## src/rtl/fft_transpose_4x4.sv

```systemverilog
// Ping-pong 4x4 corner-turn: rows in, columns out, one beat per cycle; column 0 valid 1 cycle after the 4th row.
// i_in_valid is refused only while both banks are full; column outputs hold steady until i_out_ready accepts them.
module fft_transpose_4x4 #(
  parameter int DATA_W = 16
) (
  input  logic                  i_clk,
  input  logic                  i_rst,
  input  logic                  i_in_valid,
  output logic                  o_in_ready,
  input  logic [4*DATA_W-1:0]   i_in_real,
  input  logic [4*DATA_W-1:0]   i_in_imag,
  output logic                  o_out_valid,
  input  logic                  i_out_ready,
  output logic [4*DATA_W-1:0]   o_out_real,
  output logic [4*DATA_W-1:0]   o_out_imag,
  output logic [1:0]            o_out_col,
  output logic                  o_out_last
);

  typedef struct packed {
    logic [DATA_W-1:0] re;
    logic [DATA_W-1:0] im;
  } cplx_t;

  cplx_t       r_mem [2][4][4];
  logic [1:0]  r_full;
  logic        r_wr_bank;
  logic [1:0]  r_wr_row;
  logic        r_rd_bank;
  logic [1:0]  r_rd_col;

  logic        w_wr_fire;
  logic        w_rd_fire;
  logic [1:0]  w_full_nxt;

  assign o_in_ready  = !i_rst && !r_full[r_wr_bank];
  assign o_out_valid = r_full[r_rd_bank];
  assign w_wr_fire   = i_in_valid && o_in_ready;
  assign w_rd_fire   = o_out_valid && i_out_ready;

  // Write and read always target different banks, so set and clear never collide.
  always_comb begin
    w_full_nxt = r_full;
    if (w_wr_fire && (r_wr_row == 2'd3)) w_full_nxt[r_wr_bank] = 1'b1;
    if (w_rd_fire && (r_rd_col == 2'd3)) w_full_nxt[r_rd_bank] = 1'b0;
  end

  always_ff @(posedge i_clk) begin
    if (i_rst) begin
      r_full    <= 2'b00;
      r_wr_bank <= 1'b0;
      r_wr_row  <= 2'd0;
      r_rd_bank <= 1'b0;
      r_rd_col  <= 2'd0;
    end else begin
      r_full <= w_full_nxt;
      if (w_wr_fire) begin
        r_wr_row <= r_wr_row + 2'd1;
        if (r_wr_row == 2'd3) r_wr_bank <= ~r_wr_bank;
      end
      if (w_rd_fire) begin
        r_rd_col <= r_rd_col + 2'd1;
        if (r_rd_col == 2'd3) r_rd_bank <= ~r_rd_bank;
      end
    end
  end

  // Storage is never cleared; the full flags alone decide what is visible.
  always_ff @(posedge i_clk) begin
    if (w_wr_fire) begin
      for (int k = 0; k < 4; k++) begin
        r_mem[r_wr_bank][r_wr_row][k].re <= i_in_real[k*DATA_W +: DATA_W];
        r_mem[r_wr_bank][r_wr_row][k].im <= i_in_imag[k*DATA_W +: DATA_W];
      end
    end
  end

  always_comb begin
    o_out_real = '0;
    o_out_imag = '0;
    o_out_col  = 2'd0;
    o_out_last = 1'b0;
    if (o_out_valid) begin
      for (int k = 0; k < 4; k++) begin
        o_out_real[k*DATA_W +: DATA_W] = r_mem[r_rd_bank][k][r_rd_col].re;
        o_out_imag[k*DATA_W +: DATA_W] = r_mem[r_rd_bank][k][r_rd_col].im;
      end
      o_out_col  = r_rd_col;
      o_out_last = (r_rd_col == 2'd3);
    end
  end

endmodule

```

## config.mk

```make
export PLATFORM = ihp-sg13g2
export DESIGN_NAME = fft_transpose_4x4
export DESIGN_NICKNAME = d
export VERILOG_FILES = /design/src/rtl/fft_transpose_4x4.sv
export SDC_FILE = /design/constraint.sdc
export NUM_CORES = 1
export LEC_CHECK = 0
export BUFFER_PORTS_ARGS = -buffer_cell sg13g2_buf_2
export CAP_MARGIN = 5
export CELL_PAD_IN_SITES_DETAIL_PLACEMENT = 0
export CELL_PAD_IN_SITES_GLOBAL_PLACEMENT = 1
export CORE_AREA = 18 18 467 470
export CTS_CLUSTER_SIZE = 4
export DETAILED_ROUTE_END_ITERATION = 8
export DIE_AREA = 0 0 485 488
export HOLD_SLACK_MARGIN = 0.05
export PLACE_DENSITY = 0.77
export SLEW_MARGIN = 10
export SYNTH_ARGS = -nofsm -noshare
export SYNTH_HDL_FRONTEND = slang
export SYNTH_SLANG_ARGS = --single-unit
```

## constraint.sdc

```tcl
create_clock -name i_clk -period 3.95 [get_ports i_clk]
set_input_delay 0.5925 -clock i_clk [delete_from_list [all_inputs] [get_ports i_clk]]
set_output_delay 0.5925 -clock i_clk [all_outputs]
set_load 0.01 [all_outputs]
```

### Word-level counts from Yosys, hierarchy flattened

Memories as Yosys holds them, arrays and structs flattened. A register that Yosys moved wholly into a read port is not among the register bits.
Index checks and enable logic that the tools add are counted.

| word-level totals | value |
|---|---|
| flip-flop bits (word level) | 8 |
| bits in writable memories | 1024 |
| input port bits | 132 |
| output and inout bits | 133 |
| logic and storage cells | 7257 |
| memories | 1 |

| operators by class | value |
|---|---|
| add/sub/neg operators | 2 |
| order comparisons | 7 |
| equality and inequality tests | 2 |
| muxes and demuxes | 3637 |
| bitwise gates (word level) | 3591 |
| reduce and logical (&&, ||, !) cells | 12 |

Memory list:

| memory | words | bits a word | read ports | clocked after Yosys merged registers in | write ports | RTL line | RTL |
|---|---|---|---|---|---|---|---|
| r_mem | 2 | 512 | 1 | 1 | 1 | 25 | `cplx_t r_mem [2][4][4];` |

Operators by type and width:

| operator | number |
|---|---|
| two-way mux 512 bit | 8 |
| two-way mux 1 bit | 3594 |
| bitwise OR 1 bit | 3584 |
| demux 128 bit (select 2 bit) | 8 |
| two-way mux 32 bit | 9 |
| binary-select mux 32 bit (select 2 bit) | 4 |
| two-way mux 64 bit | 3 |
| two-way mux 128 bit | 1 |
| two-way mux 112 bit | 1 |
| two-way mux 96 bit | 1 |
| two-way mux 80 bit | 1 |
| two-way mux 48 bit | 1 |
| two-way mux 16 bit | 1 |
| logical AND 1 bit | 8 |
| >= comparator 3 bit, second input constant | 2 |
| two-way mux 2 bit | 3 |
| NOT 2 -> 3 bit | 2 |
| adder 2 x 1 -> 2 bit, second input constant | 2 |
| equality test 2 bit, second input constant | 2 |
| < comparator 1 x 2 -> 1 bit, second input constant | 2 |
| AND reduction 2 bit | 2 |
| < comparator 3 x 1 -> 1 bit, second input constant | 1 |
| bitwise AND 2 bit | 1 |
| demux 1 bit (select 1 bit) | 2 |
| 5 further kinds | 8 |

### Logic depth before layout (Yosys ltp)

Gate-level depths: netlist of the first run.

| logic depth | value |
|---|---|
| depth after elaboration | 14 |
| mapped depth | 9 |

### Least setup slack after synthesis of the first run

Ideal clock, no wire load.

| timing path | value |
|---|---|
| path type | input-to-reg |
| from | input port i_rst |
| to | memory r_mem[0][145] (netlist name) |
| arrival time | 1431 ps |
| required time | 3828 ps |
| slack | 2397 ps |
| stages | 8 |
| cell sequence | buf_4 -> nand2b_1 -> buf_2 -> nor4_2 -> buf_8 -> buf_16 -> buf_16 -> mux2_1 |

| on the way | value |
|---|---|
| cells in the longest elaborated chain, start to end | 12 |
| elaborated cells on any way between the ends | 25 |
| those cells by class | 15 x mux; 7 x bitwise; 3 x reduce/logical |

Ends and longest elaborated chain:

| element | RTL line | RTL |
|---|---|---|
| start, declared | 7 | `input logic i_rst,` |
| zero test 1 bit (*) | 36 | `assign o_in_ready = !i_rst && !r_full[r_wr_bank];` |
| logical AND 1 bit (*) | 36 |  |
| logical AND 1 bit (*) | 38 | `assign w_wr_fire = i_in_valid && o_in_ready;` |
| two-way mux 1 bit (*) | 70 | `if (w_wr_fire) begin` |
| two-way mux 512 bit (on tied branches) | 72, 73 |  |
| bitwise OR 1 bit (no source line) (7 in a row) | - |  |
| end, declared | 25 |  |

Every way passes the cells marked *; elsewhere a longest branch is shown, timed or not. The select of a mux whose other input is x is not followed.

### Worst setup path in the final report of the first run

| timing path | value |
|---|---|
| from | register r_rd_col[1] |
| to | output port o_out_imag[45] |

| on the way | value |
|---|---|
| cells in the longest elaborated chain, start to end | 5 |

Ends and longest elaborated chain:

| element | RTL line | RTL |
|---|---|---|
| start, declared | 30 | `logic [1:0] r_rd_col;` |
| start signal, assigned | 62 | `r_rd_col <= r_rd_col + 2'd1;` |
| NOT 2 -> 3 bit (implied by the code) | 86 | `o_out_imag[k*DATA_W +: DATA_W] = r_mem[r_rd_bank][k][r_rd_col].im;` |
| binary-select mux 32 bit (select 2 bit) | 86 |  |
| two-way mux 32 bit (2 in a row) | - |  |
| two-way mux 64 bit | 83 | `if (o_out_valid) begin` |
| end, declared | 15 | `output logic [4*DATA_W-1:0] o_out_imag,` |

No other way between the ends. The select of a mux whose other input is x is not followed.

==> results.md, run 1 <==
| Item | Value | Unit |
|:---|:---|:---|
| Clock tree root buffer cell | sg13g2_buf_16 | - |
| Setup slack, reg-to-reg | 1.36 | ns |
| Detailed-route vias per instance | 5.924 | - |
| Core Area | 0.2017 | mm^2 |
| Number of different library cells in the post-synthesis netlist | 27 | - |
| Clock edge transition at the registers on the reported setup and hold paths | 0.02 | ns |
| Floorplan row count | 119 | - |
| CTS sink cnt | 1,033 | - |
| Number of top-level pins | 265 | - |
| Final worst slack | 0.7578 | ns |
| First-pass detailed-route iteration total | 5 | - |
| Largest net degree at the start of global routing | 17 | - |
| Maximum clock insertion buffer count | 4 | - |
| Max-slew violations | 0 | - |
| Power share of the sequential group | 45.5 | % |
| TritonCTS clock tree | done | - |
| Number of clock buffers inserted by TritonCTS | 340 | - |
| Number of antenna violations at the first check in global routing | 4 | - |
| Commonest non-fill, non-tap cell in the layout | sg13g2_mux2_1 | - |
| # diodes | 0 | - |
| Count of nets left with antenna violations after detail routing | 0 | - |
| Normalized max-slew margin | 56.05 | % |
| Vertical extent of the die | 488 | um |
| HPWL after detailed placement | 142.6 | mm |
| RSZ-0062 raised after global routing | no | - |
| Mapped Avg Cell Area | 26.37 | um^2 |
| Status | complete, but fails checks | - |
| Floorplan die area | 0.2367 | mm^2 |
| Top cell by count, worst path | sg13g2_buf_1 | - |
| Global-route wire length before repair | 270.4 | mm |
| Violated checks | max-fanout violations | - |
| Crit-path max cell delay | 0.28 | ns |
| Post-place instance area | 0.09585 | mm^2 |
| Data arrival time of the worst path | 2.60 | ns |
| Die boundary width | 485 | um |
| Routability-driven placement congestion ratio | 0.5728 | - |
| Slowest library cell on the worst path | sg13g2_buf_1 | - |
| Tap Count | 0 | - |
| Total wirelength of the detailed-routed design | 189.0 | mm |
| P_leak | 6567 | nW |
| Switching power total | 5.675 | mW |
| Per-cell routed wire length | 37.48 | um |
| Type of element launching the critical path | register | - |
| Synthesized instance count | 3,412 | - |
| Number of gates resized after CTS | 0 | - |
| Worst path bufs/invs | 6 | - |
| Global routing usage summed across all routing layers | 10.12 | % |
| Count of warnings emitted by yosys | 1 | - |
| Via count | 29,874 | - |
| Skew-Pair Late Insertion Delay | 0.44 | ns |
| Total setup violations reported at the end of the flow | 0 | - |
| Count of input and output buffers | 264 | - |
| Highest achievable clock rate | 0.3133 | GHz |
| Largest voltage drop on the vdd net | 0.006272 | V |
| Switching part of the total power | 16.13 | % |
| Flops & latches, synth | 1,033 | - |
| Final instance count without filler cells | 5,043 | - |
| Final std cell area, no fill | 0.1117 | mm^2 |
| Initial cell density of the core | 44.61 | % |
| Final sum of negative setup slack | 0 | ns |
| Logic pwr share | 5.2 | % |
| # Post-CTS Setup Buffers | 0 | - |
| H-tree depth | 6 | - |
| Internal power | 29.50 | mW |
| Final-stage net count | 5,166 | - |
| Final period util | 80.82 | % |
| Layout Skew | 0.04356 | ns |
| CP max FO | 8 | - |
| Path class of the lowest-slack min-delay path | reg -> reg | - |
| Via count of the first global-routing pass | 32,952 | - |
| Layout overhead on the synthesized area | 24.15 | % |
| Total power divided by cell area | 315.0 | mW/mm^2 |
| Final hold violation count | 0 | - |
| Worst slack at placement | 1.071 | ns |
| CP top delay family | buffers and inverters | - |
| Power share of the clock group | 49.3 | % |
| Part of the Yosys area used for sequential elements | 56.26 | % |
| Fin crit period | 3.192 | ns |
| Area of the mapped netlist | 0.08997 | mm^2 |
| Commonest non-fill, non-tap cells in the layout | sg13g2_mux2_1, sg13g2_dfrbpq_1, sg13g2_tiehi | - |
| GRT overflow | 0 | - |
| Critical path cell sequence | and2_1 > buf_1 > buf_2 > buf_1 > buf_1 > buf_1 > a22oi_1 > a21oi_1 > buf_2 | - |
| Max-fanout violation count | 1 | - |
| Placed Cells incl. Taps | 4,692 | - |
| Crit path required time | 3.36 | ns |
| Max-cap check violation count | 0 | - |
| Slew at the pin with the worst max-slew slack | 1.102 | ns |
| CP endpoint kind | output pin | - |
| Fraction of layout cells with a size suffix above 1 | 13.05 | % |
| Worst slack on hold paths | 0.3084 | ns |
| Initial detailed-routing violation count | 1,296 | - |
| Critical path type | reg -> out | - |
| Total DRC errors in the routed layout | 0 | - |
| Post-CTS Hold Buffers | 0 | - |
[power groups by stage]
stage	sequential, mW	clock (mW)	combinational, mW
2_1_floorplan	15.9	0	1.48
4_1_cts	16.0	17.4	1.83
3_3_place_gp	16.1	0	1.78
5_1_grt	16.1	17.9	2.00
6_report	16.0	17.3	1.83
3_5_place_dp	16.1	0	1.81
[synth_stat cells]
master | instances | area share, %
sg13g2_a22oi_1 | 256 | 3.1
sg13g2_or3_1 | 3 | 0.042
sg13g2_dfrbpq_1 | 1033 | 56
sg13g2_mux2_1 | 1537 | 31
sg13g2_or2_1 | 3 | 0.030
sg13g2_nor2b_1 | 5 | 0.050
sg13g2_nor4_2 | 4 | 0.097
sg13g2_o21ai_1 | 4 | 0.040
sg13g2_a21oi_1 | 134 | 1.4
sg13g2_buf_16 | 76 | 3.8
sg13g2_nor3_2 | 4 | 0.073
sg13g2_nand2b_1 | 3 | 0.030
sg13g2_and3_1 | 1 | 0.014
sg13g2_a21o_1 | 2 | 0.028
sg13g2_nor2_1 | 4 | 0.032
sg13g2_a221oi_1 | 1 | 0.016
sg13g2_buf_4 | 30 | 0.48
sg13g2_buf_2 | 96 | 0.97
sg13g2_nand3b_1 | 1 | 0.014
sg13g2_and2_1 | 5 | 0.050
sg13g2_buf_8 | 45 | 1.2
sg13g2_nand3_1 | 3 | 0.030
sg13g2_inv_1 | 9 | 0.054
sg13g2_nor3_1 | 1 | 0.010
sg13g2_buf_1 | 148 | 1.2
sg13g2_tiehi | 1 | 0.0081
sg13g2_nand2_1 | 3 | 0.024
[cells by family (layout without fill, tap and decap cells)]
family          count (synthesis)  in the layout  synth area share [%]
other cells                     1           1033              0.008068
simple gates                   40             40                0.4982
flops                        1033           1033                 56.26
compound gates                397            397                 4.523
mux                          1537           1537                 31.00
buf+inv                       404           1003                 7.713
[state kept, by name, indices dropped and copies added, names as in the netlist, named ones only]
name	count
r_rd_col	2
r_full	2
r_rd_bank	1
r_wr_row	2
r_mem	1024
r_wr_bank	1
[cell type report]
cell class | instances | area (um^2)
multi-input combinational | 1974 | 32410
sequential | 1033 | 50610
clock buffer | 349 | 15830
inverter | 9 | 48.99
timing repair buffer | 643 | 5280
clock inverter | 2 | 12.70
fill | 9969 | 89970
tie | 1033 | 7497
[through the flow]
step           utilization (%)  power [mW]
2_1_floorplan                -       17.42
3_3_place_gp             47.53       17.85
3_5_place_dp             47.53       17.90
4_1_cts                  55.38       35.21
5_1_grt                  55.38       35.96
6_report                 55.38       35.18
[worst min-delay path: cells and delay by family (launching register included)]
| family | cells | cell delay (ns) |
|---|---|---|
| flip-flops | 1 | 0.18 |
| AO/OA/AOI/OAI | 1 | 0.06 |
| buffers and inverters | 1 | 0.05 |
[path summary, 6_finish.rpt]
check,start,endpoint,cells after the start
max,r_rd_col[1],o_out_imag[45],9
min,r_rd_bank,register,2
max reg2reg,r_wr_bank,r_mem[1][460],6
min reg2reg,r_rd_bank,register,2
[routing by layer]
metal   routed length, um  track usage, %  up-vias  share of wire, %
Metal5                 78               0        -             0.041
Metal4               2639          0.1409       10               1.4
Metal3              83210           16.16      316                44
Metal2             103100           25.07    14050                55
Metal1                  -               -    15498                 -
Note: power is estimated with default switching activity, not from simulation.
==> inputs of run 2 (changes only) <==
- PLACE_DENSITY: 0.77 -> 0.8
- clock period: 3.95 -> 2.8 ns (I/O delays scaled with it)
==> results.md, run 2 (synthesis results as in run 1) <==
| Item | Value | Unit | Delta |
|:---|:---|:---|:---|
| Number of cells on the worst reg-to-reg path | 7 | - | +1 |
| Slew at the pin with the worst max-slew slack | 0.5520 | ns | -0.5499 ns |
| Commonest non-fill, non-tap cells in the layout | sg13g2_mux2_1, sg13g2_tiehi, sg13g2_dfrbpq_1 | - |  |
| Commonest non-fill, non-tap cell in the layout | sg13g2_mux2_1 | - |  |
| P_leak | 6578 | nW | +0.17% |
| Normalized max-slew margin | 77.99 | % | +22 points |
| GRT overflow | 0 | - | unchanged |
| Final period util | 91.58 | % |  |
| Initial cell density of the core | 44.61 | % | unchanged |
| Core Area | 0.2017 | mm^2 | unchanged |
| Largest voltage drop on the vdd net | 0.007458 | V | +19% |
| Total setup violations reported at the end of the flow | 0 | - | unchanged |
| Worst slack on hold paths | 0.2055 | ns | -0.1029 ns |
| Largest net degree at the start of global routing | 17 | - | unchanged |
| Sum of internal, switching and leakage power | 49.64 | mW | +41% |
| Routability-driven placement congestion ratio | 0.5893 | - | +2.9% |
| Initial detailed-routing violation count | 1,388 | - | +7.1% |
| Total power divided by cell area | 442.2 | mW/mm^2 | +40% |
| Status | complete, but fails checks | - |  |
| Number of top-level pins | 265 | - | unchanged |
| Total DRC errors in the routed layout | 0 | - | unchanged |
| Max-cap check violation count | 0 | - | unchanged |
| Fraction of layout cells with a size suffix above 1 | 14.19 | % | +1.1 points |
| Layout Skew | 0.01288 | ns | -0.03068 ns |
| Start point of the worst min-delay path | i_rst | - |  |
| Via count | 30,148 | - | +0.92% |
| Final sum of negative setup slack | 0 | ns | unchanged |
| Filler cell count in the final layout | 9,822 | - | -1.5% |
| Violated checks | max-fanout violations | - |  |
| HPWL after detailed placement | 144.2 | mm | +1.1% |
| Final hold violation count | 0 | - | unchanged |
| Floorplan die area | 0.2367 | mm^2 | unchanged |
| Number of antenna violations at the first check in global routing | 4 | - | unchanged |
| End of the worst hold path | r_wr_row[1] | - |  |
| Max-slew violations | 0 | - | unchanged |
| Total wirelength of the detailed-routed design | 189.0 | mm | about the same |
| Type of element launching the critical path | register | - |  |
| Maximum clock insertion buffer count | 4 | - | unchanged |
| # diodes | 0 | - | unchanged |
| CTS sink cnt | 1,033 | - | unchanged |
| Layout overhead on the synthesized area | 24.80 | % |  |
| TritonCTS clock tree | done | - |  |
| Tap Count | 0 | - | unchanged |
| Vertical extent of the die | 488 | um | unchanged |
| Highest achievable clock rate | 0.3900 | GHz |  |
| Skew-Pair Late Insertion Delay | 0.43 | ns | about the same |
| Count of nets left with antenna violations after detail routing | 0 | - | unchanged |
| Most flop-heavy register | r_mem | - |  |
| Flip-flop count of the largest register after layout | 1,024 | - | unchanged |
| Worst r2r dst | r_mem[0][52] | - |  |
| Global-route wire length before repair | 271.1 | mm | +0.26% |
| Via count of the first global-routing pass | 33,033 | - | +0.25% |
| First-pass detailed-route iteration total | 5 | - | unchanged |
| CP endpoint kind | output pin | - |  |
| Clock edge transition at the registers on the reported setup and hold paths | 0.02 | ns | about the same |
| Number of clock buffers inserted by TritonCTS | 340 | - | unchanged |
| Count of input and output buffers | 264 | - | unchanged |
| Path class of the lowest-slack min-delay path | in -> reg | - |  |
| Crit path required time | 2.38 | ns | -0.98 ns |
| Hold-critical path depth | 2 | - | unchanged |
| Floorplan row count | 119 | - | unchanged |
| Data arrival time of the worst path | 2.14 | ns | -0.46 ns |
| Reg-to-Reg Start | r_wr_bank | - |  |
| Fin crit period | 2.564 | ns |  |
| Per-cell routed wire length | 37.19 | um | -0.77% |
| Detailed-route vias per instance | 5.933 | - | +0.16% |
| Critical path type | reg -> out | - |  |
| Global routing usage summed across all routing layers | 10.16 | % | +0.036 points |
| RSZ-0062 raised after global routing | no | - |  |
| Final-stage net count | 5,204 | - | +0.74% |
| Die boundary width | 485 | um | unchanged |
| CP max FO | 8 | - | unchanged |
| Clock tree root buffer cell | sg13g2_buf_16 | - |  |
| Setup slack, reg-to-reg | 0.55 | ns | -0.81 ns |
| Max-fanout violation count | 1 | - | unchanged |
| H-tree depth | 6 | - | unchanged |
## run 2: cell count changes in the layout (fill, tap and decap cells not counted)
cell and change:
sg13g2_buf_1 -23, sg13g2_nor2b_1 -1, sg13g2_dfrbpq_1 -1, sg13g2_buf_2 +44, sg13g2_buf_4 +6, sg13g2_dfrbpq_2 +1, sg13g2_nor2b_2 +1, sg13g2_buf_8 +11
## run 2: report_power, final
group          internal (mW)  switching [mW]
Combinational           1.51            1.14
Clock                   18.1            6.35
Sequential              22.0           0.533
## run 2: routing by layer
metal / GRT usage (%) / vias to the layer above / part of all wire, % / wire (um)
Metal1: - / 15564 / - / -
Metal2: 25.21 / 14141 / 54 / 102300
Metal3: 16.02 / 441 / 44 / 82470
Metal4: 0.3382 / 2 / 2.2 / 4214
Metal5: 0 / - / 0.0074 / 14
## run 2: final cells by class
type / instances / area (um^2) / area share, %
clock inverter: 2 / 12.70 / 0.01131
multi-input combinational: 1974 / 32420 / 28.87
sequential: 1033 / 50610 / 45.08
inverter: 9 / 48.99 / 0.04363
timing repair buffer: 681 / 5859 / 5.218
clock buffer: 349 / 15830 / 14.10
tie: 1033 / 7497 / 6.678
## run 2: timing repair
action,4_1_cts,5_1_grt
gates resized for setup,1,4
cloned,0,0
setup buffers,0,0
hold buffers,0,0
setup endpoints to repair,12,7
pin swaps,0,0
## run 2: how the worst max path moves through the flow
stage,start,endpoint
final,r_rd_col[0],o_out_imag[45]
after global routing,r_rd_col[0],o_out_imag[13]
after CTS,r_rd_col[0],o_out_imag[5]
after detailed placement,register,o_out_imag[41]
after global placement,r_rd_col[0],o_out_imag[5]
after floorplan,i_rst,r_mem[0][145]
## run 2: through the flow
step / instance area (um^2) / setup slack, ns / instances / utilization, %
global route: 112300 / 0.01279 / 5081 / 55.67
floorplan: 97460 / 1.419 / 4444 / -
detailed placement: 96420 / 0.4782 / 4730 / 47.81
CTS: 112300 / 0.02764 / 5081 / 55.67
global placement: 96410 / 0.5610 / 4729 / 47.81
finish: 112300 / 0.2357 / 5081 / 55.67
## run 2: worst max-delay path, cell delays in order, from the launching register on
cell	delay, ns
sg13g2_dfrbpq_1	0.18
sg13g2_buf_1	0.13
sg13g2_nor2_1	0.28
sg13g2_buf_8	0.18
sg13g2_buf_1	0.17
sg13g2_buf_1	0.25
sg13g2_a22oi_1	0.19
sg13g2_a21oi_1	0.19
sg13g2_buf_2	0.14
